===== src/rtl/fifo_burst_reader.sv =====
// rtl/fifo_burst_reader.sv - drains a synchronous FIFO in fixed-length bursts onto a valid/ready stream
// Partial residues are flushed as a short burst once the FIFO has sat non-empty for TIMEOUT idle cycles.
module fifo_burst_reader #(
  parameter int DATA_W    = 32,
  parameter int DEPTH     = 16,
  parameter int USED_W    = 5,
  parameter int BURST_LEN = 4,
  parameter int TIMEOUT   = 64
) (
  input  logic              i_clk,
  input  logic              i_rst,
  input  logic [DATA_W-1:0] i_fifo_data,
  input  logic              i_fifo_empty,
  input  logic [USED_W-1:0] i_fifo_used_slot,
  output logic              o_fifo_rd_en,
  output logic [DATA_W-1:0] o_data,
  output logic              o_valid,
  input  logic              i_ready,
  output logic              o_last,
  output logic              o_busy,
  output logic              o_flush
);
  localparam int                TMR_W       = $clog2(TIMEOUT);
  localparam logic [TMR_W-1:0]  TMR_MAX     = TMR_W'(TIMEOUT - 1);
  localparam logic [USED_W-1:0] BURST_WORDS = USED_W'(BURST_LEN);
  localparam logic [USED_W-1:0] DEPTH_WORDS = USED_W'(DEPTH);

  typedef enum logic [1:0] {IDLE, BURST, FLUSH} state_t;

  state_t             state_q, state_d;
  logic [USED_W-1:0]  remaining_q, remaining_d;
  logic [TMR_W-1:0]   timer_q, timer_d;
  logic               flush_q, flush_d;
  logic               inflight_q, inflight_d;
  logic               inflight_last_q, inflight_last_d;
  logic [1:0]         cnt_q, cnt_d;
  logic [DATA_W-1:0]  buf0_q, buf0_d, buf1_q, buf1_d;
  logic               last0_q, last0_d, last1_q, last1_d;
  logic               pop;
  logic [2:0]         occ;

  assign o_valid = (cnt_q != 2'd0);
  assign o_data  = buf0_q;
  assign o_last  = o_valid & last0_q;
  assign o_busy  = (state_q != IDLE);
  assign o_flush = flush_q;
  assign pop     = o_valid & i_ready;

  // Words already owed to the 2-entry buffer after this cycle's pop; never request a third.
  assign occ = {1'b0, cnt_q} + {2'b00, inflight_q} - {2'b00, pop};

  assign o_fifo_rd_en = (state_q != IDLE) && (remaining_q != '0) && !i_fifo_empty && (occ < 3'd2);

  assign inflight_d      = o_fifo_rd_en;
  assign inflight_last_d = o_fifo_rd_en && (remaining_q == USED_W'(1));

  always_comb begin
    state_d     = state_q;
    remaining_d = remaining_q;
    flush_d     = flush_q;
    timer_d     = '0;
    case (state_q)
      IDLE: begin
        if (i_fifo_used_slot >= BURST_WORDS) begin
          state_d     = BURST;
          remaining_d = BURST_WORDS;
        end else if (!i_fifo_empty && timer_q == TMR_MAX) begin
          state_d     = FLUSH;
          remaining_d = (i_fifo_used_slot > DEPTH_WORDS) ? DEPTH_WORDS : i_fifo_used_slot;
          flush_d     = 1'b1;
        end else if (!i_fifo_empty) begin
          timer_d = (timer_q == TMR_MAX) ? TMR_MAX : timer_q + 1'b1;
        end
      end
      BURST, FLUSH: begin
        remaining_d = remaining_q - USED_W'(o_fifo_rd_en);
        if (pop && last0_q) begin
          state_d = IDLE;
          flush_d = 1'b0;
        end
      end
      default: state_d = IDLE;
    endcase
  end

  always_comb begin
    buf0_d  = buf0_q;
    buf1_d  = buf1_q;
    last0_d = last0_q;
    last1_d = last1_q;
    cnt_d   = cnt_q;
    if (pop) begin
      buf0_d  = buf1_q;
      last0_d = last1_q;
      cnt_d   = cnt_q - 2'd1;
    end
    if (inflight_q) begin
      if (cnt_d == 2'd0) begin
        buf0_d  = i_fifo_data;
        last0_d = inflight_last_q;
      end else begin
        buf1_d  = i_fifo_data;
        last1_d = inflight_last_q;
      end
      cnt_d = cnt_d + 2'd1;
    end
  end

  always_ff @(posedge i_clk) begin
    if (i_rst) begin
      state_q         <= IDLE;
      remaining_q     <= '0;
      timer_q         <= '0;
      flush_q         <= 1'b0;
      inflight_q      <= 1'b0;
      inflight_last_q <= 1'b0;
      cnt_q           <= 2'd0;
      buf0_q          <= '0;
      buf1_q          <= '0;
      last0_q         <= 1'b0;
      last1_q         <= 1'b0;
    end else begin
      state_q         <= state_d;
      remaining_q     <= remaining_d;
      timer_q         <= timer_d;
      flush_q         <= flush_d;
      inflight_q      <= inflight_d;
      inflight_last_q <= inflight_last_d;
      cnt_q           <= cnt_d;
      buf0_q          <= buf0_d;
      buf1_q          <= buf1_d;
      last0_q         <= last0_d;
      last1_q         <= last1_d;
    end
  end
endmodule

===== config.mk =====
export PLATFORM = asap7
export DESIGN_NAME = fifo_burst_reader
export DESIGN_NICKNAME = d
export VERILOG_FILES = /design/src/rtl/fifo_burst_reader.sv
export SDC_FILE = /design/constraint.sdc
export NUM_CORES = 1
export LEC_CHECK = 0
export ABC_AREA = 1
export BUFFER_PORTS_ARGS = -buffer_cell BUFx2_ASAP7_75t_R
export CORE_MARGIN = 1.2
export CORE_UTILIZATION = 55
export CORNER = BC
export CTS_BUF_LIST = BUFx4_ASAP7_75t_R BUFx8_ASAP7_75t_R BUFx16f_ASAP7_75t_R
export DETAILED_ROUTE_END_ITERATION = 10
export PLACE_DENSITY = 0.89
export SLEW_MARGIN = 20
export SYNTH_ARGS = -nofsm -noshare
export SYNTH_HDL_FRONTEND = slang
export SYNTH_SLANG_ARGS = --single-unit

===== constraint.sdc =====
# times in ps, capacitances in fF
create_clock -name i_clk -period 210 [get_ports i_clk]
set_input_delay 42 -clock i_clk [delete_from_list [all_inputs] [get_ports i_clk]]
set_output_delay 42 -clock i_clk [all_outputs]
set_load 5 [all_outputs]

===== asap7_excerpts/config.mk =====
# Excerpt of asap7/config.mk
# The design's config.mk overrides what is set with ?=.
export DONT_USE_CELLS          = *x1p*_ASAP7* *xp*_ASAP7*
export DONT_USE_CELLS          += SDF* ICG*
export MIN_ROUTING_LAYER       ?= M2
export MIN_CLK_ROUTING_LAYER   ?= M4
export MAX_ROUTING_LAYER       ?= M7

===== asap7_excerpts/tech.lef =====
# Excerpt of asap7/lef/asap7_tech_1x_201209.lef
LAYER M1
  TYPE ROUTING ;
  DIRECTION VERTICAL ;
  PITCH 0.036 ;
  WIDTH 0.018 ;
END M1
LAYER M2
  TYPE ROUTING ;
  DIRECTION HORIZONTAL ;
  WIDTH 0.018 ;
  PITCH 0.045 0.036 ;
END M2
LAYER M3
  TYPE ROUTING ;
  DIRECTION VERTICAL ;
  PITCH 0.036 ;
  WIDTH 0.018 ;
END M3
LAYER M4
  TYPE ROUTING ;
  DIRECTION HORIZONTAL ;
  PITCH 0.048 ;
  WIDTH 0.024 ;
END M4
LAYER M5
  TYPE ROUTING ;
  DIRECTION VERTICAL ;
  PITCH 0.048 ;
  WIDTH 0.024 ;
END M5
LAYER M6
  TYPE ROUTING ;
  DIRECTION HORIZONTAL ;
  PITCH 0.064 ;
  WIDTH 0.032 ;
END M6
LAYER M7
  TYPE ROUTING ;
  DIRECTION VERTICAL ;
  PITCH 0.064 ;
  WIDTH 0.032 ;
  TYPE ROUTING ;
  DIRECTION VERTICAL ;
END M7
# Excerpt of asap7/lef/asap7sc7p5t_28_R_1x_220121a.lef
SITE asap7sc7p5t
  CLASS CORE ;
  SIZE 0.054 BY 0.270 ;
END asap7sc7p5t

===== asap7_excerpts/setRC.tcl =====
# Excerpt of asap7/setRC.tcl
# kohm/um and fF/um, for estimates until the routed wires are extracted.
set_layer_rc -layer M2 -resistance 4.62311E-02 -capacitance 1.84542E-01
set_layer_rc -layer M3 -resistance 3.63251E-02 -capacitance 1.53955E-01
set_layer_rc -layer M4 -resistance 2.03083E-02 -capacitance 1.89434E-01
set_layer_rc -layer M5 -resistance 1.93005E-02 -capacitance 1.71593E-01
set_layer_rc -layer M6 -resistance 1.18619E-02 -capacitance 1.76146E-01
set_layer_rc -layer M7 -resistance 1.25311E-02 -capacitance 1.47030E-01
set_wire_rc -signal -resistance 3.23151E-02 -capacitance 1.73323E-01
set_wire_rc -clock -resistance 5.13971E-02 -capacitance 1.44549E-01

===== asap7_excerpts/cells.lib =====
/* An excerpt, not the whole library; the values are those that the flow read. Cells: for some kinds
   of gate, the type with the most instances after synthesis of run 1. It also covers part of the
   worst setup path after layout of run 1. Delay tables are given for some arcs of that path, cut to
   the rows and columns near its slews and loads. Units and nominal conditions, the same in each
   file, are given once. Everything else is left out. */
/* asap7/lib/NLDM/asap7sc7p5t_INVBUF_RVT_FF_nldm_220122.lib.gz */
library (asap7sc7p5t_INVBUF_RVT_FF_nldm_211120) {
  delay_model : table_lookup;
  capacitive_load_unit (1,ff);
  leakage_power_unit : "1pW";
  time_unit : "1ps";
  voltage_unit : "1V";
  nom_temperature : 0;
  nom_voltage : 0.77;
  operating_conditions (PVT_0P77V_0C) {
    process : 1;
    temperature : 0;
    voltage : 0.77;
  }
  lu_table_template (delay_template_7x7_x1) {
    variable_1 : input_net_transition;
    variable_2 : total_output_net_capacitance;
  }
  cell (BUFx6f_ASAP7_75t_R) {
    area : 0.1458;
    pin (Y) {
      direction : output;
      function : "A";
      max_capacitance : 184.32;
      timing () {
        related_pin : "A";
        timing_sense : positive_unate;
        timing_type : combinational;
        cell_fall (delay_template_7x7_x1) {
          index_1 ("10, 20");
          index_2 ("2.88, 5.76");
          values ( \
            "13.3651, 14.9841", \
            "16.4406, 18.0847" \
          );
        }
      }
    }
    pin (A) {
      direction : input;
      capacitance : 1.33316;
    }
  }
  cell (INVx1_ASAP7_75t_R) {
    area : 0.04374;
    leakage_power () {
      value : 32.6162;
    }
    pin (Y) {
      direction : output;
      function : "!A";
      max_capacitance : 46.08;
    }
    pin (A) {
      direction : input;
      capacitance : 0.683716;
    }
  }
}
/* asap7/lib/NLDM/asap7sc7p5t_OA_RVT_FF_nldm_211120.lib.gz */
library (asap7sc7p5t_OA_RVT_FF_nldm_211120) {
  lu_table_template (delay_template_7x7_x1) {
    variable_1 : input_net_transition;
    variable_2 : total_output_net_capacitance;
  }
  cell (OA21x2_ASAP7_75t_R) {
    area : 0.10206;
    leakage_power () {
      value : 118.393;
    }
    pin (Y) {
      direction : output;
      function : "(A1 * B) + (A2 * B)";
      max_capacitance : 92.16;
    }
    pin (A1) {
      direction : input;
      capacitance : 0.618357;
    }
    pin (A2) {
      direction : input;
      capacitance : 0.64849;
    }
    pin (B) {
      direction : input;
      capacitance : 0.636321;
    }
  }
  cell (OAI21x1_ASAP7_75t_R) {
    area : 0.11664;
    pin (Y) {
      direction : output;
      function : "(!A1 * !A2) + (!B)";
      max_capacitance : 46.08;
      timing () {
        related_pin : "A2";
        timing_sense : negative_unate;
        timing_type : combinational;
        cell_rise (delay_template_7x7_x1) {
          index_1 ("5, 10, 20, 40");
          index_2 ("1.44, 2.88, 5.76, 11.52");
          values ( \
            "9.5004, 13.1941, 20.5259, 35.1274", \
            "10.7015, 14.4116, 21.754, 36.3768", \
            "12.7978, 16.8088, 24.1873, 38.8103", \
            "15.9262, 20.5735, 28.794, 43.4584" \
          );
        }
      }
    }
    pin (A1) {
      direction : input;
      capacitance : 1.23921;
    }
    pin (A2) {
      direction : input;
      capacitance : 1.07892;
    }
    pin (B) {
      direction : input;
      capacitance : 1.37889;
    }
  }
}
/* asap7/lib/NLDM/asap7sc7p5t_SIMPLE_RVT_FF_nldm_211120.lib.gz */
library (asap7sc7p5t_SIMPLE_RVT_FF_nldm_250407) {
  lu_table_template (delay_template_7x7) {
    variable_1 : input_net_transition;
    variable_2 : total_output_net_capacitance;
  }
  cell (NAND2x2_ASAP7_75t_R) {
    area : 0.1458;
    pin (Y) {
      direction : output;
      function : "(!A) + (!B)";
      max_capacitance : 92.16;
      timing () {
        related_pin : "B";
        timing_sense : negative_unate;
        timing_type : combinational;
        cell_fall (delay_template_7x7) {
          index_1 ("20, 40, 80");
          index_2 ("1.44, 2.88, 5.76");
          values ( \
            "7.66387, 10.1078, 13.9841", \
            "9.16517, 12.4305, 17.5801", \
            "10.6479, 14.888, 21.7986" \
          );
        }
      }
    }
    pin (A) {
      direction : input;
      capacitance : 2.09909;
    }
    pin (B) {
      direction : input;
      capacitance : 2.22176;
    }
  }
  cell (NOR2x2_ASAP7_75t_R) {
    area : 0.1458;
    pin (Y) {
      direction : output;
      function : "(!A * !B)";
      max_capacitance : 92.16;
      timing () {
        related_pin : "B";
        timing_sense : negative_unate;
        timing_type : combinational;
        cell_fall (delay_template_7x7) {
          index_1 ("20, 40, 80");
          index_2 ("1.44, 2.88");
          values ( \
            "8.93499, 11.553", \
            "11.2469, 14.6501", \
            "14.3224, 18.793" \
          );
        }
      }
    }
    pin (A) {
      direction : input;
      capacitance : 2.10831;
    }
    pin (B) {
      direction : input;
      capacitance : 2.22658;
    }
  }
}
/* asap7/lib/NLDM/asap7sc7p5t_SEQ_RVT_FF_nldm_220123.lib */
library (asap7sc7p5t_SEQ_RVT_FF_nldm_220123) {
  cell (DFFHQNx1_ASAP7_75t_R) {
    area : 0.2916;
    leakage_power () {
      value : 150.698;
    }
    pin (QN) {
      direction : output;
      function : "IQN";
      max_capacitance : 46.08;
    }
    pin (CLK) {
      direction : input;
      capacitance : 0.52201;
    }
    pin (D) {
      direction : input;
      capacitance : 0.62135;
    }
    ff (IQN,IQNN) {
      clocked_on : "CLK";
      next_state : "!D";
    }
  }
}

# == Word-level counts from Yosys, hierarchy flattened ==
# Cells that the tools add are included.
# op_classes
shift,0
n_mul,0
eq_ne,8
reduce_logical,19
add_sub_neg,6
muxes,21
n_bitwise,4
n_lt_le_gt_ge,3
div_mod_pow,0
# op_table
operator,n
32-bit two-way mux,3
5-bit two-way mux,3
2-bit two-way mux,5
5-bit one-hot mux with 2 select lines,1
6-bit by 1-bit adder with 6-bit output (second input constant),1
6-bit == test (second input constant),1
1-bit logical AND,6
1-bit two-way mux,6
6-bit two-way mux,1
2-bit != test (second input constant),3
2-bit AND reduction,3
2-bit nonzero test,3
5-bit by 1-bit == test with 1-bit output (second input constant),1
5-bit by 3-bit >= comparator with 1-bit output (second input constant),1
5-bit greater-than comparator (second input constant),1
5-bit nonzero test,1
5-bit OR reduction,1
5-bit by 1-bit subtractor with 5-bit output,1
2-bit zero test,2
2-bit one-hot mux with 2 select lines,1
4-bit AND reduction,1
2-bit by 1-bit adder with 3-bit output,1
3-bit by 2-bit < comparator with 1-bit output (second input constant),1
3-bit != test (second input constant),1
other kinds (10),12
# totals
n_memories,0
romBits,0
mem_bits_rw,0
latchBits,0
elab_cells,72
register_bits,84

# == Logic depth before layout (Yosys ltp) ==
# Gate-level depths: netlist of run 1.
# logic_depth
depth_word,7
ltp_mapped,10

# == Worst setup path before layout of run 1 ==
# Ideal clock, no wire load.
# synth_path
path_type,flip-flop to flip-flop
start,reg cnt_q[0]
end,reg buf0_q[10] (netlist: o_data[10])
setup_time_ps,15.0
arrival_time_ps,170.1
n_path_buf,2
t_required_ps,195.0
slack_ps,24.9
stages_incl_launch_ff,8
synth_period_minus_slack_ps,185.1
path_cell_list,DFFHQNx1 > BUFx4f > NAND2x1 > AND2x2 > INVx2 > BUFx2 > NOR2x1 > OA21x2
# synth_via
elab_chain_cells,6
word_cells_on_any_way,8
cone_classes,add/sub: 1; mux: 4; bitwise: 1; reduce/logical: 2
# synth_lines
element,line,text
"start, declared",36,"logic [1:0] cnt_q, cnt_d;"
"start signal, assigned",129,cnt_q <= cnt_d;
2-bit nonzero test *,42,assign o_valid = (cnt_q != 2'd0);
net o_valid,17,"output logic o_valid,"
1-bit bitwise AND *,47,assign pop = o_valid & i_ready;
2-bit two-way mux,92,if (pop) begin
2-bit zero test,98,if (cnt_d == 2'd0) begin
32-bit two-way mux,98,
32-bit two-way mux *,97,if (inflight_q) begin
"end signal, assigned",130,buf0_q <= buf0_d;
"end, declared",37,"logic [DATA_W-1:0] buf0_q, buf0_d, buf1_q, buf1_d;"
# Mark *: on every way through the listed nets, which the timed path passes. The rest lies on a longest branch.
# A chain may end at the register's enable or synchronous reset.

# == Worst setup path after layout of run 1 ==
# layout_path
start,reg cnt_q[0]
end,out o_fifo_rd_en
# layout_via
elab_chain_cells,5
word_cells_on_any_way,6
cone_classes,add/sub: 2; order compare: 1; bitwise: 1; reduce/logical: 2
# layout_lines
element,line,text
branches (longest 2 deep; another with 2-bit by 1-bit adder with 3-bit output),--,
3-bit by 1-bit subtractor with 3-bit output *,50,"assign occ = {1'b0, cnt_q} + {2'b00, inflight_q} - {2'b00, pop};"
3-bit by 2-bit < comparator with 1-bit output *,52,assign o_fifo_rd_en = (state_q != IDLE) && (remaining_q != '0) && !i_fifo_empty && (occ < 3'd2);
1-bit logical AND *,52,
"end, declared",15,"output logic o_fifo_rd_en,"
# Mark *: on every way between the ends.

# == Use of the excerpt's cells after synthesis of run 1 ==
# synth_cells_by_type
lib_cell,n,area_um2
DFFHQNx1,84,24.494
OA21x2,69,7.042
INVx1,52,2.274
OAI21x1,8,0.933
NAND2x2,3,0.437
NOR2x2,2,0.292
other types (21),231,22.089
all cells,449,57.562

# == Cell delays on the worst setup path of the routed design of run 1 ==
# Extracted parasitics: loads include the wires, and delays are computed at the effective capacitance, not at the whole load.
# layout_launch
path_type,flip-flop to output port
launch_clk_at_ps,46.9
# layout_path_arcs
lib_cell,pins,edge_in_out,input_wire_delay_ps,input_slew_ps,load_fF,cell_delay_ps,out_arrival_ps
DFFHQNx2,CLK->QN,rise->fall,0.0,20.0,4.26,51.3,98.1
OAI21x1,A2->Y,fall->rise,0.2,25.5,3.60,19.6,118.0
NAND2x2,B->Y,rise->fall,0.4,28.6,2.50,10.3,128.7
OAI21x1,A2->Y,fall->rise,0.1,13.4,3.36,16.3,145.1
NOR2x2,B->Y,rise->fall,0.5,25.8,2.74,12.0,157.7
BUFx6f,A->Y,fall->fall,0.4,16.0,5.25,16.3,174.3
# layout_capture
arrival_time_ps,175.0
t_required_ps,168.0
slack_ps,-7.0

==> results.md, run 1 <==
Route:
- In the routed layout, each cell is associated on average with a via count of 6.72.
- The remaining routing DRC violations is 0.
- The first detailed-routing pass took 3 iterations.
- The total number of vias is 4,065.
- The number of DRC violations after detailed-routing iteration 0 is between 100 and 150.
- The count of nets left with antenna violations once routing finished came out at 0.
- Wires add up to between 1000 and 1500 um.
- The total length of routed M3 wires is 485 um.
- The routed length on M2 is about 400 um.
- Dividing the detail-routed wire length by the instance count gives about 1.7 um.
- The sum of M4 wire segment lengths after detailed routing is 104 um.

Synthesis:
- The total nets after synthesis is 490.
- The synthesized netlist occupies a cell area of 57.6 um^2.
- For this run, the number of Yosys warnings is 1.
- The number of different library cells in the post-synthesis netlist is 27.
- Sequential elements use between 40% and 50% of the synthesized area.
- The cell count after synthesis came out at 449.
- The post-synthesis average cell area is 0.128 um^2.
- By area the synthesized netlist is led by DFFHQNx1 43%, OA21x2 12%, OA211x2 7.1%.
- Summed over its instances, the top area cell type makes up 42.6% of the synthesized netlist area.
- The synthesized design contains 84 register bits.
- The most common flop cell mapped by yosys is DFFHQNx1.
- The proportion of register bits with asynchronous set or reset after synthesis is 0%.
- The library cell with the largest summed area after synthesis is DFFHQNx1.

Power and ir drop:
- VDD sags by at most ~8.3 mV.
- The static leakage is 43.5 nW.
- Dividing total power by cell area gives a power density of 22,000 mW/mm^2.

Critical path:
- For the worst setup path, the data arrival time is 175 ps.
- The critical path capture point is o_fifo_rd_en.
- The type of element capturing the critical path is an output port.
- The critical path's top delay family is flip-flops.
- The startpoint identified for the worst register-to-register timing path is timer_q[0]$_SDFF_PP0_.
- In this run the register-to-register setup slack is 13 ps.
- In this run the number of cells on the critical path is 5.
- Walking the worst path, the cells encountered are OAI21x1 > NAND2x2 > OAI21x1 > NOR2x2 > BUFx6f.
- For the worst flop-to-flop path, the logic depth is 8.
- The count of buffering cells on the critical path with inverters included is 1.
- Tracing the worst setup path back leads to its startpoint at cnt_q[0]$_SDFF_PP0_.
- At the worst endpoint, the required time is approximately 170 ps.
- In this run the critical register-to-register path is captured at remaining_q[1]$_SDFFE_PP0P_.
- By instance count, the cell type seen most on the critical path is OAI21x1.
- The worst setup path is launched from a register.
- The critical setup path kind is reg2out.
- For this design, the slowest cell found on the critical path is DFFHQNx2.
- The maximum single-stage delay on the critical path is about 51 ps.
- The maximum fanout along the worst path is 4.

Flow run:
- Max-cap violations in this run came to 0.

Cells and area:
- The count of cells in the finished layout, fillers not included, comes to 605.
- The area growth from synthesis to final layout is 16.5%.
- After filler insertion, the fill cell instance count of the layout stands at 522.
- The number of diodes added for antenna fixing is 0.
- The final-stage net count is 567.
- The fraction of final layout cells sized beyond drive strength 1 is 44.8%.
- The core occupancy in the finished layout is 66.1%.

Floorplan:
- The total number of placement rows is 37.
- The die extent in x is 12.6 um.
- The die covers 160 um^2.
- The die extent in y is approximately 13 um.
- The number of I/O pins is 78.
- The standard cell core area is 101 um^2.
- The starting density of the core is 56.8%.

Clock tree:
- The H-tree was split into 3 levels.
- The clock buffer count from CTS is 9.
- The clock tree from TritonCTS is done.
- Clock-pin slew was measured on the worst setup and hold paths at around 20 ps.
- The library cell used as clock root buffer is BUFx4.
- The clock passes through at most 2 buffers.
- CTS saw 84 sinks.
- After clock tree synthesis, the flow added hold-fix buffers numbering 0.
- Clock latency on the worst-skew pair, taken at its later pin, is 48 ps.

STA:
- The final hold violation count came to 0.
- The share of the clock period used by the worst path is 103%.
- Between clock sinks in the finished design, the worst skew comes to 3.33 ps.
- The final critical-path required period is 217 ps.
- The transition time of the tightest slew-check pin is 113 ps.
- Setup repair after global routing could not meet its margin everywhere.
- The highest attainable clock frequency is approximately 4600 MHz.
- Setup violations remaining at the end of the flow were counted as 1.
- The setup total negative slack is -6.99 ps.
- The final count of pins violating max slew is 0.
- Setup slack on the critical path of the routed design comes to -6.99 ps.
- Headroom to the max-slew limit came out at approximately 65%.

Placed design:
- The estimated wirelength of the detail-placed design is 696 um.
- The number of cells in the design after placement is around 580.
- The congestion estimate from routability-driven global placement came to 0.514.
- The count of buffers added on input and output ports is 77.

Status:
- The run finished, with violations left.
- The checks that failed: negative setup slack.

Global routing:
- The via count of the first global-routing pass was 3,841.
- Entering global routing, the biggest net connects 71 pins.
- In the global route stage, overall resource usage came out at 8.01%.
- The total congestion overflow after global routing is 0.
- The first global-routing pass estimated 1720 um of wire.

Min path:
- In this run the worst hold path is classified as in2reg.
worst min-delay path by stage:
stage	startpoint	slack [ps]	depth (start not counted)	to
4_1_cts	i_rst	4	2	remaining_q[3]$_SDFFE_PP0P_
3_3_place_gp	timer_q[5]$_SDFF_PP0_	40	1	timer_q[4]$_SDFF_PP0_
6_report	i_rst	5	2	remaining_q[3]$_SDFFE_PP0P_
2_1_floorplan	i_rst	37	1	remaining_q[3]$_SDFFE_PP0P_
5_1_grt	i_rst	3	2	remaining_q[3]$_SDFFE_PP0P_
3_5_place_dp	timer_q[5]$_SDFF_PP0_	41	1	timer_q[4]$_SDFF_PP0_
cells in the final DEF, fill, tap and decap left out, types with 2 or more instances in the layout:
cell type  count
AND2x2         9
AND3x1         5
AND5x1         4
AO21x1        40
AOI21x1        7
BUFx2         75
BUFx3         12
BUFx4          9
BUFx6f         7
BUFx8          2
DFFHQNx1      83
INVx1         51
INVx2          3
INVx5          2
NAND2x1       43
NAND2x2        3
NOR2x1        46
NOR2x2         2
NOR3x1         2
OA211x2       35
OA21x2        69
OAI21x1        8
XOR2x2         4
report_power, final:
group / leakage, nW / internal (W) / switching, W
logic: 28.1 / 0.000173 / 0.000207
registers: 13.9 / 0.000660 / 0.0000170
clock network: 1.56 / 0.000200 / 0.000221
sequential cells by signal, indices dropped and copies added (netlist names), 2 cells and up:
register	cells
buf1_q	32
cnt_q	2
o_data	32
remaining_q	5
state_q	2
timer_q	6
worst register-to-register path, stage by stage (launching register included):
cell and delay, ps:
DFFHQNx1 47, NOR2x1 21, NAND2x2 17, NOR3x2 16
NAND2x2 17, NOR2x2 14, OAI21x1 31, NOR2x1 16
AOI21x1 10
synth_stat cells, types with 2 or more instances:
cell and instances:
DFFHQNx1 84, OA21x2 69, INVx1 52, NOR2x1 46
NAND2x1 43, AO21x1 40, OA211x2 35, BUFx2 24
AND2x2 9, OAI21x1 8, AOI21x1 7, AND3x1 5
AND5x1 4, XOR2x2 4, BUFx3 3, NAND2x2 3
NOR2x2 2, NOR3x1 2
layer usage:
layer	track usage, %	vias up	part of all wire [%]
M1	-	1642	-
M2	18.2	2116	39
M3	15.3	253	47
M4	2.43	54	10
M5	3.29	0	4.2
M6	0	0	0
M7	0	-	0
kinds of logic (layout without fill, tap and decap cells):
logic type	count (synthesis)	count (layout)	share of synthesized area (%)
flops	84	84	42.6
simple gates	119	119	19.6
xor+xnor	5	5	1.39
buf+inv	81	163	7.75
compound gates	160	160	28.7
final cells by class:
type / count / area, um^2 / share of cell area (%)
clock buffer: 12 / 1.59 / 2.37
clock inverter: 4 / 0.335 / 0.500
tap: 74 / 2.16 / 3.22
inverter: 53 / 2.35 / 3.50
multi-input combinational: 284 / 28.6 / 42.6
timing repair buffer: 94 / 7.54 / 11.2
sequential: 84 / 24.5 / 36.5
through the flow:
stage	power (W)	setup slack, ps	hold slack, ps	instance area [um^2]
2_1_floorplan	0.000991	24.9	36.7	57.6
3_3_place_gp	0.00106	17.7	40.0	64.4
3_5_place_dp	0.00106	13.0	41.3	64.4
4_1_cts	0.00148	-8.08	3.57	67.1
5_1_grt	0.00152	-14.1	3.07	67.1
6_report	0.00148	-6.99	5.30	67.1
timing repair:
item                       4_1_cts  5_1_grt
pin swaps                        1        0
setup buffers                    7        0
setup endpoints to repair        1        2
resized for setup                4        2
hold endpoints to repair         0        0
Note: power is estimated with default switching activity, not from simulation.
==> run 2, diff against run 1 <==
--- a/config.mk
+++ b/config.mk
@@ -8,12 +8,13 @@
 export ABC_AREA = 1
 export BUFFER_PORTS_ARGS = -buffer_cell BUFx2_ASAP7_75t_R
 export CORE_MARGIN = 1.2
-export CORE_UTILIZATION = 55
+export CORE_UTILIZATION = 51
 export CORNER = BC
 export CTS_BUF_LIST = BUFx4_ASAP7_75t_R BUFx8_ASAP7_75t_R BUFx16f_ASAP7_75t_R
 export DETAILED_ROUTE_END_ITERATION = 10
-export PLACE_DENSITY = 0.89
+export PLACE_DENSITY = 0.87
 export SLEW_MARGIN = 20
 export SYNTH_ARGS = -nofsm -noshare
 export SYNTH_HDL_FRONTEND = slang
 export SYNTH_SLANG_ARGS = --single-unit
+export TNS_END_PERCENT = 100
==> constraint.sdc (replaced) <==
# times in ps, capacitances in fF
create_clock -name i_clk -period 190 [get_ports i_clk]
set_input_delay 38 -clock i_clk [delete_from_list [all_inputs] [get_ports i_clk]]
set_output_delay 38 -clock i_clk [all_outputs]
set_load 5 [all_outputs]
==> results.md, run 2 (synthesis gave the netlist of run 1 again) <==
Status:
- The run finished, with violations left.
- The checks that failed: negative setup slack.

Clock tree:
- The clock transition at the register clock pins on the worst setup and hold paths after CTS is 18 ps.
- TritonCTS built the clock tree.
- The later pin in the worst-skew pair is clocked with a latency of 47 ps.
- The tree built by TritonCTS fans out to 84 sinks.
- The depth of the CTS H-tree is 3.
- The worst-case clock buffer depth is 2.
- The clock buffer count from CTS is 9.
- The library cell used as clock root buffer is BUFx4.

Placed design:
- Counting tap cells, the placed design contains a total of 598 instances.
- The placed cell area is 65.9 um^2.
- The HPWL after detailed placement is 752 um.
- The post-placement worst setup slack is 0.474 ps.
- At the end of routability-driven placement, the weighted congestion stood at 0.540.
- Input and output buffers added on the ports amount to 77.

Critical path:
- In this run the worst path has a maximum fanout of 66.
- Data arrives at the worst endpoint at 247 ps.
- The worst setup path is launched from a register.
- The type of element capturing the critical path is a register.
- The critical setup path kind is reg2reg.
- The required time reported for the critical path endpoint is approximately 230 ps.

STA:
- Setup slack on the critical path of the routed design comes to -18.0 ps.
- The number of endpoints failing setup at the final stage is 16.
- For the pin with the worst max-slew slack, the measured transition is 122 ps.
- The worst clock skew is 2.70 ps.
- The worst pin sits at a relative slew slack of 61.8%.
- The share of the clock period used by the worst path is 109%.
- The final count of pins violating max slew is 0.
- Summed over all failing endpoints, the final setup total negative slack is -166 ps.
- The final-layout worst hold slack is 2.19 ps.
- The highest attainable clock frequency is 4810 MHz.
- The final critical-path required period is approximately 210 ps.
- Setup repair after global routing could not meet its margin everywhere.
- The final hold violation count is 0.

Route:
- The total number of vias is 4,126.
- The number of DRC violations after detailed-routing iteration 0 is around 110.
- The final layout contains routed wiring with a total length of 1060 um.
- In the routed design, unresolved DRC markers number 0.
- The pre-antenna-repair detailed-routing pass consisted of 3 iterations.
- The number of vias per cell is between 6 and 7.
- Dividing the detail-routed wire length by the instance count gives 1.70 um.
- The count of nets left with antenna violations once routing finished came out at 0.

Min path:
- The type of the tightest min-delay check is in2reg.

Power and ir drop:
- Combinational logic is responsible for 26.9% of the overall power.
- The clock network burns 27.6% of the power.
- The net switching power figure is 0.000480 W.
- The static leakage is 46.0 nW.
- The internal power component is ~0.0012 W.
- The switching fraction of total power is 29.2%.
- The largest vdd supply drop is 9.37 mV.
- In this run the power density over the cells is 23,900 mW/mm^2.
- The fraction of power consumed by sequential logic is 45.5%.

Cells and area:
- The number of antenna diodes in the final layout is 0.
- The top cell types in the final layout, fill and taps aside, are 83 x DFFHQNx1, 74 x BUFx2, 69 x OA21x2, 52 x INVx1, 46 x NOR2x1.
- The area growth from synthesis to final layout is 19.7%.
- The most common cell after layout, fill and taps aside is DFFHQNx1.
- With fillers left out, the area of the finished cells amounts to 68.9 um^2.
- The fraction of final layout cells sized beyond drive strength 1 is 46.6%.
- The final layout contains ~600 nets.
- The finished layout holds ~620 standard cells, fillers aside.
- After filler insertion, the fill cell instance count of the layout stands at 562.

Global routing:
- The maximum number of pins on one net before global-route repair is between 60 and 70.
- The via count of the first global-routing pass is 3,961.
- The total global-route track usage is 7.83%.
- The first global-routing pass estimated 1750 um of wire.
- Summed over all layers, the global routing overflow is 0.

Floorplan:
- The die is ~13 um tall.
- Row generation in the floorplan step produced 38 rows.
- The area of the die is 170 um^2.
- The die extent in x is 13.0 um.
- The standard cell core area is between 100 and 150 um^2.
- 78 I/O pins were placed.
- Once the floorplan was initialized, standard cells occupied 53.3% of the core.

Flow run:
- The max-capacitance violation count is 0.
run 2: worst paths after layout:
check,depth (start not counted),startpoint,to,slack (ps)
max reg2reg,6,cnt_q[0]$_SDFF_PP0_,buf1_q[30]$_SDFFE_PP0P_,-18
min,2,i_rst,remaining_q[3]$_SDFFE_PP0P_,2
min reg2reg,1,timer_q[5]$_SDFF_PP0_,timer_q[4]$_SDFF_PP0_,39
max,6,cnt_q[0]$_SDFF_PP0_,buf1_q[30]$_SDFFE_PP0P_,-18
run 2: layout make-up:
cell class | instances | area, um^2 | area share, %
clock inverter | 3 | 0.190 | 0.275
clock buffer | 13 | 1.69 | 2.45
sequential | 84 | 24.5 | 35.6
multi-input combinational | 284 | 28.8 | 41.8
tap | 76 | 2.22 | 3.22
inverter | 53 | 2.33 | 3.39
timing repair buffer | 110 | 9.19 | 13.3
run 2: worst max-delay path: stages (launching register included):
cell and delay (ps):
DFFHQNx2 51, OAI21x1 18, NAND2x2 9, BUFx3 14, BUFx8 26, NAND2x2 24
OA211x2 22
run 2: through the flow:
stage,util [%],total power [W]
2_1_floorplan,-,0.00110
3_3_place_gp,61.0,0.00120
3_5_place_dp,61.0,0.00120
4_1_cts,63.4,0.00165
5_1_grt,63.8,0.00169
6_report,63.8,0.00164
run 2: timing repair:
action                                  CTS  global route
gates resized for setup                   7             4
setup buffers                             7             3
pin swaps                                 3             4
endpoints found under the setup margin    2            23
hold buffers                              0             0
run 2: per-layer routing:
layer | vias up | GRT usage [%] | routed length [um] | share of wire [%]
M6 | 0 | 0 | 0 | 0
M7 | - | 0 | 0 | 0
M1 | 1674 | - | - | -
M5 | 0 | 3.02 | 38 | 3.6
M2 | 2185 | 17.3 | 406 | 38
M3 | 218 | 15.1 | 497 | 47
M4 | 49 | 3.03 | 116 | 11
run 2: power by group through the flow:
stage | sequential [W] | combinational, W | clock [W]
6_report | 0.000748 | 0.000443 | 0.000453
2_1_floorplan | 0.000775 | 0.000320 | 0
3_5_place_dp | 0.000774 | 0.000426 | 0
4_1_cts | 0.000748 | 0.000440 | 0.000458
5_1_grt | 0.000749 | 0.000462 | 0.000475
3_3_place_gp | 0.000774 | 0.000422 | 0
==> run 3, diff against run 2 <==
--- a/config.mk
+++ b/config.mk
@@ -8,11 +8,11 @@
 export ABC_AREA = 1
 export BUFFER_PORTS_ARGS = -buffer_cell BUFx2_ASAP7_75t_R
 export CORE_MARGIN = 1.2
-export CORE_UTILIZATION = 51
+export CORE_UTILIZATION = 55
 export CORNER = BC
 export CTS_BUF_LIST = BUFx4_ASAP7_75t_R BUFx8_ASAP7_75t_R BUFx16f_ASAP7_75t_R
 export DETAILED_ROUTE_END_ITERATION = 10
-export PLACE_DENSITY = 0.87
+export PLACE_DENSITY = 0.89
 export SLEW_MARGIN = 20
 export SYNTH_ARGS = -nofsm -noshare
 export SYNTH_HDL_FRONTEND = slang
==> constraint.sdc (replaced) <==
# times in ps, capacitances in fF
create_clock -name i_clk -period 240 [get_ports i_clk]
set_input_delay 48 -clock i_clk [delete_from_list [all_inputs] [get_ports i_clk]]
set_output_delay 48 -clock i_clk [all_outputs]
set_load 5 [all_outputs]
==> results.md, run 3 (synthesis gave the netlist of run 1 again) <==
Status:
- The flow ran to the end, and the final reports show no timing, DRC or antenna violations.

Global routing:
- The first global-routing pass estimated 1740 um of wire.
- The via count of the first global-routing pass was 3,856.
- The total congestion overflow after global routing is 0.
- The total global-route track usage is 8.03%.
- Entering global routing, the biggest net connects 67 pins.

Route:
- The number of DRC violations after detailed-routing iteration 0 is 116.
- Once detail routing completed, the nets flagged for antenna violations numbered 0.
- Summing over every cut layer, the via total after detailed routing is 4,074.
- Before antenna repair, the detailed router went through 2 iterations.
- The number of vias per cell is 6.80.
- The remaining routing DRC violations is 0.
- After detailed routing, the total wire length is 1040 um.
- The wire length per cell is 1.74 um.

Cells and area:
- Measured on the finished design, the core utilization comes to 65.4%.
- The final-stage net count is 563.
- The top cell types in the final layout, fill and taps aside, are 83 x DFFHQNx1, 76 x BUFx2, 69 x OA21x2, 52 x INVx1, 46 x NOR2x1.
- The number of diodes added for antenna fixing is 0.
- The fraction of final layout cells sized beyond drive strength 1 is between 40% and 50%.
- The final design area excluding fillers is roughly 66 um^2.
- After the flow finishes, the layout carries non-filler instances totaling 599.
- The most common cell after layout, fill and taps aside is DFFHQNx1.
- Relative to the synthesized area, the layout overhead comes to 15.2%.

Clock tree:
- In this run the deepest clock path goes through 2 buffers.
- Clock tree synthesis found a total of 84 sinks.
- CTS placed an instance of BUFx4 at the clock tree root.
- TritonCTS built the clock tree.
- The depth of the CTS H-tree is 3.
- After clock tree synthesis, the clock-pin slew on the worst setup and hold paths is 17 ps.
- Clock tree synthesis inserted a total of 9 buffers.
- The number of buffers inserted by hold repair at cts is 0.
- The latest clock arrival within the worst-skew pair is approximately 47 ps.

Floorplan:
- The number of I/O pins is 78.
- The floorplan has 37 rows.
- In this run the standard cell core region covers 101 um^2.
- The initial utilization of the core area, before any placement, comes to 56.8%.
- The die extent in y is 12.6 um.
- The die is 12.6 um wide.
- The area of the die is 160 um^2.

STA:
- The final count of pins violating max slew came to 0.
- The transition time of the tightest slew-check pin is between 100 and 150 ps.
- The number of endpoints failing setup at the final stage is 0.
- After layout, the worst setup slack is between 6 and 7 ps.
- The worst clock skew is 2.64 ps.
- The final hold violation count is 0.
- The relative slew slack is 66.0%.
- Based on the critical path, the design can be clocked at up to 4290 MHz.
- For the final routed database, the setup TNS stands at 0 ps.
- The share of the clock period used by the worst path is slightly below 100%.
- The final critical-path required period is ~230 ps.
- Setup repair after global routing left no endpoint under its margin.

Power and ir drop:
- In this run the power density over the cells is 18,900 mW/mm^2.
- The static leakage is approximately 43 nW.
- The largest vdd supply drop is between 6 and 7 mV.

Min path:
- The destination of the worst hold path is remaining_q[3]$_SDFFE_PP0P_.
- Along the worst hold path, the cell count comes to 2.
- The type of the tightest min-delay check is in2reg.
- The worst hold path begins at i_rst.

Placed design:
- At the placement stage, the worst setup path has a slack of between 30 and 40 ps.
- The weighted congestion at the end of routability-driven global placement is between 0.5 and 0.6.
- The number of placed instances, taps included, is 581.
- The estimated wirelength of the detail-placed design is 718 um.
- In this run the tool buffered the top-level ports with 77 buffer cells.
- The placed cell area is 64.3 um^2.

Critical path:
- The source of the worst register-to-register timing path is cnt_q[0]$_SDFF_PP0_.
- The critical setup path kind is reg2out.
- Data arrives at the worst endpoint at 185 ps.
- The setup slack of the worst register-to-register path is 24 ps.
- In this run the critical register-to-register path is captured at o_data[11]$_SDFF_PP0_.
- The cell with the most instances on the worst path is OAI21x1.
- The number of buffers and inverters on the critical path is 1.
- For the worst setup path, the data required time is 192 ps.
- The maximum fanout along the worst path is 5.
- The number of cell instances on the worst register-to-register path is 8.
- Walking the worst path, the cells encountered are OAI21x1 > NAND2x2 > OAI21x1 > NOR2x2 > BUFx3.
- The type of element capturing the critical path is an output port.
- The sort of element at the start of the critical path is a register.
- On the worst path, the slowest cell contributes a delay of 48 ps.
- The slowest stage cell on the critical path is DFFHQNx2.
- In this design, the largest share of critical-path delay is due to flip-flops.

Flow run:
- The max-capacitance violation count is 0.
==> run 3: metrics by stage <==
step,total power [W],hold slack [ps]
global placement,0.000926,39.7
detailed placement,0.000931,40.3
CTS,0.00126,11.6
floorplan,0.000867,39.0
finish,0.00126,13.3
global route,0.00129,10.5
==> run 3: worst reg2reg max path, delay by kind of cell (launching register included) <==
family	cells	stage delay (ps)
AOI/OAI and AO/OA	2	44
buffers and inverters	4	86
DFF	1	48
and+or+nand+nor	2	37
==> run 3: routing by layer <==
metal | part of all wire, % | wire length [um] | GRT usage (%)
M2 | 39 | 407 | 18.0
M3 | 48 | 494 | 15.4
M4 | 9.2 | 96 | 3.00
M5 | 4.0 | 42 | 2.98
M6 | 0 | 0 | 0
M7 | 0 | 0 | 0
==> run 3: power by group <==
part           internal, W  switching (W)
registers         0.000579      0.0000152
clock network     0.000167       0.000171
logic             0.000145       0.000180
==> run 3: worst max path at each step <==
stage / end / slack [ps] / cells after the start / start
finish: o_fifo_rd_en / 7 / 5 / cnt_q[0]$_SDFF_PP0_
global route: o_fifo_rd_en / 0.3 / 6 / cnt_q[0]$_SDFF_PP0_
CTS: o_fifo_rd_en / 4 / 5 / cnt_q[0]$_SDFF_PP0_
detailed placement: o_data[31]$_SDFF_PP0_ / 34 / 7 / i_ready
global placement: o_data[31]$_SDFF_PP0_ / 38 / 7 / i_ready
floorplan: o_data[10]$_SDFF_PP0_ / 55 / 7 / cnt_q[0]$_SDFF_PP0_
==> run 3: timing repair <==
action                                  in CTS  in global routing
setup buffers                                2                  2
pin swaps                                    0                  0
resized for setup                            1                  1
endpoints found under the setup margin       1                  1
==> run 3: final cells by class <==
cell class | instances | area [um^2]
Clock buffer | 13 | 1.62
Clock inverter | 1 | 0.0583
Fill cell | 512 | 35.1
Inverter | 53 | 2.33
Multi-Input combinational cell | 284 | 28.6
Sequential cell | 84 | 24.5
Tap cell | 74 | 2.16
Timing Repair Buffer | 90 | 7.06
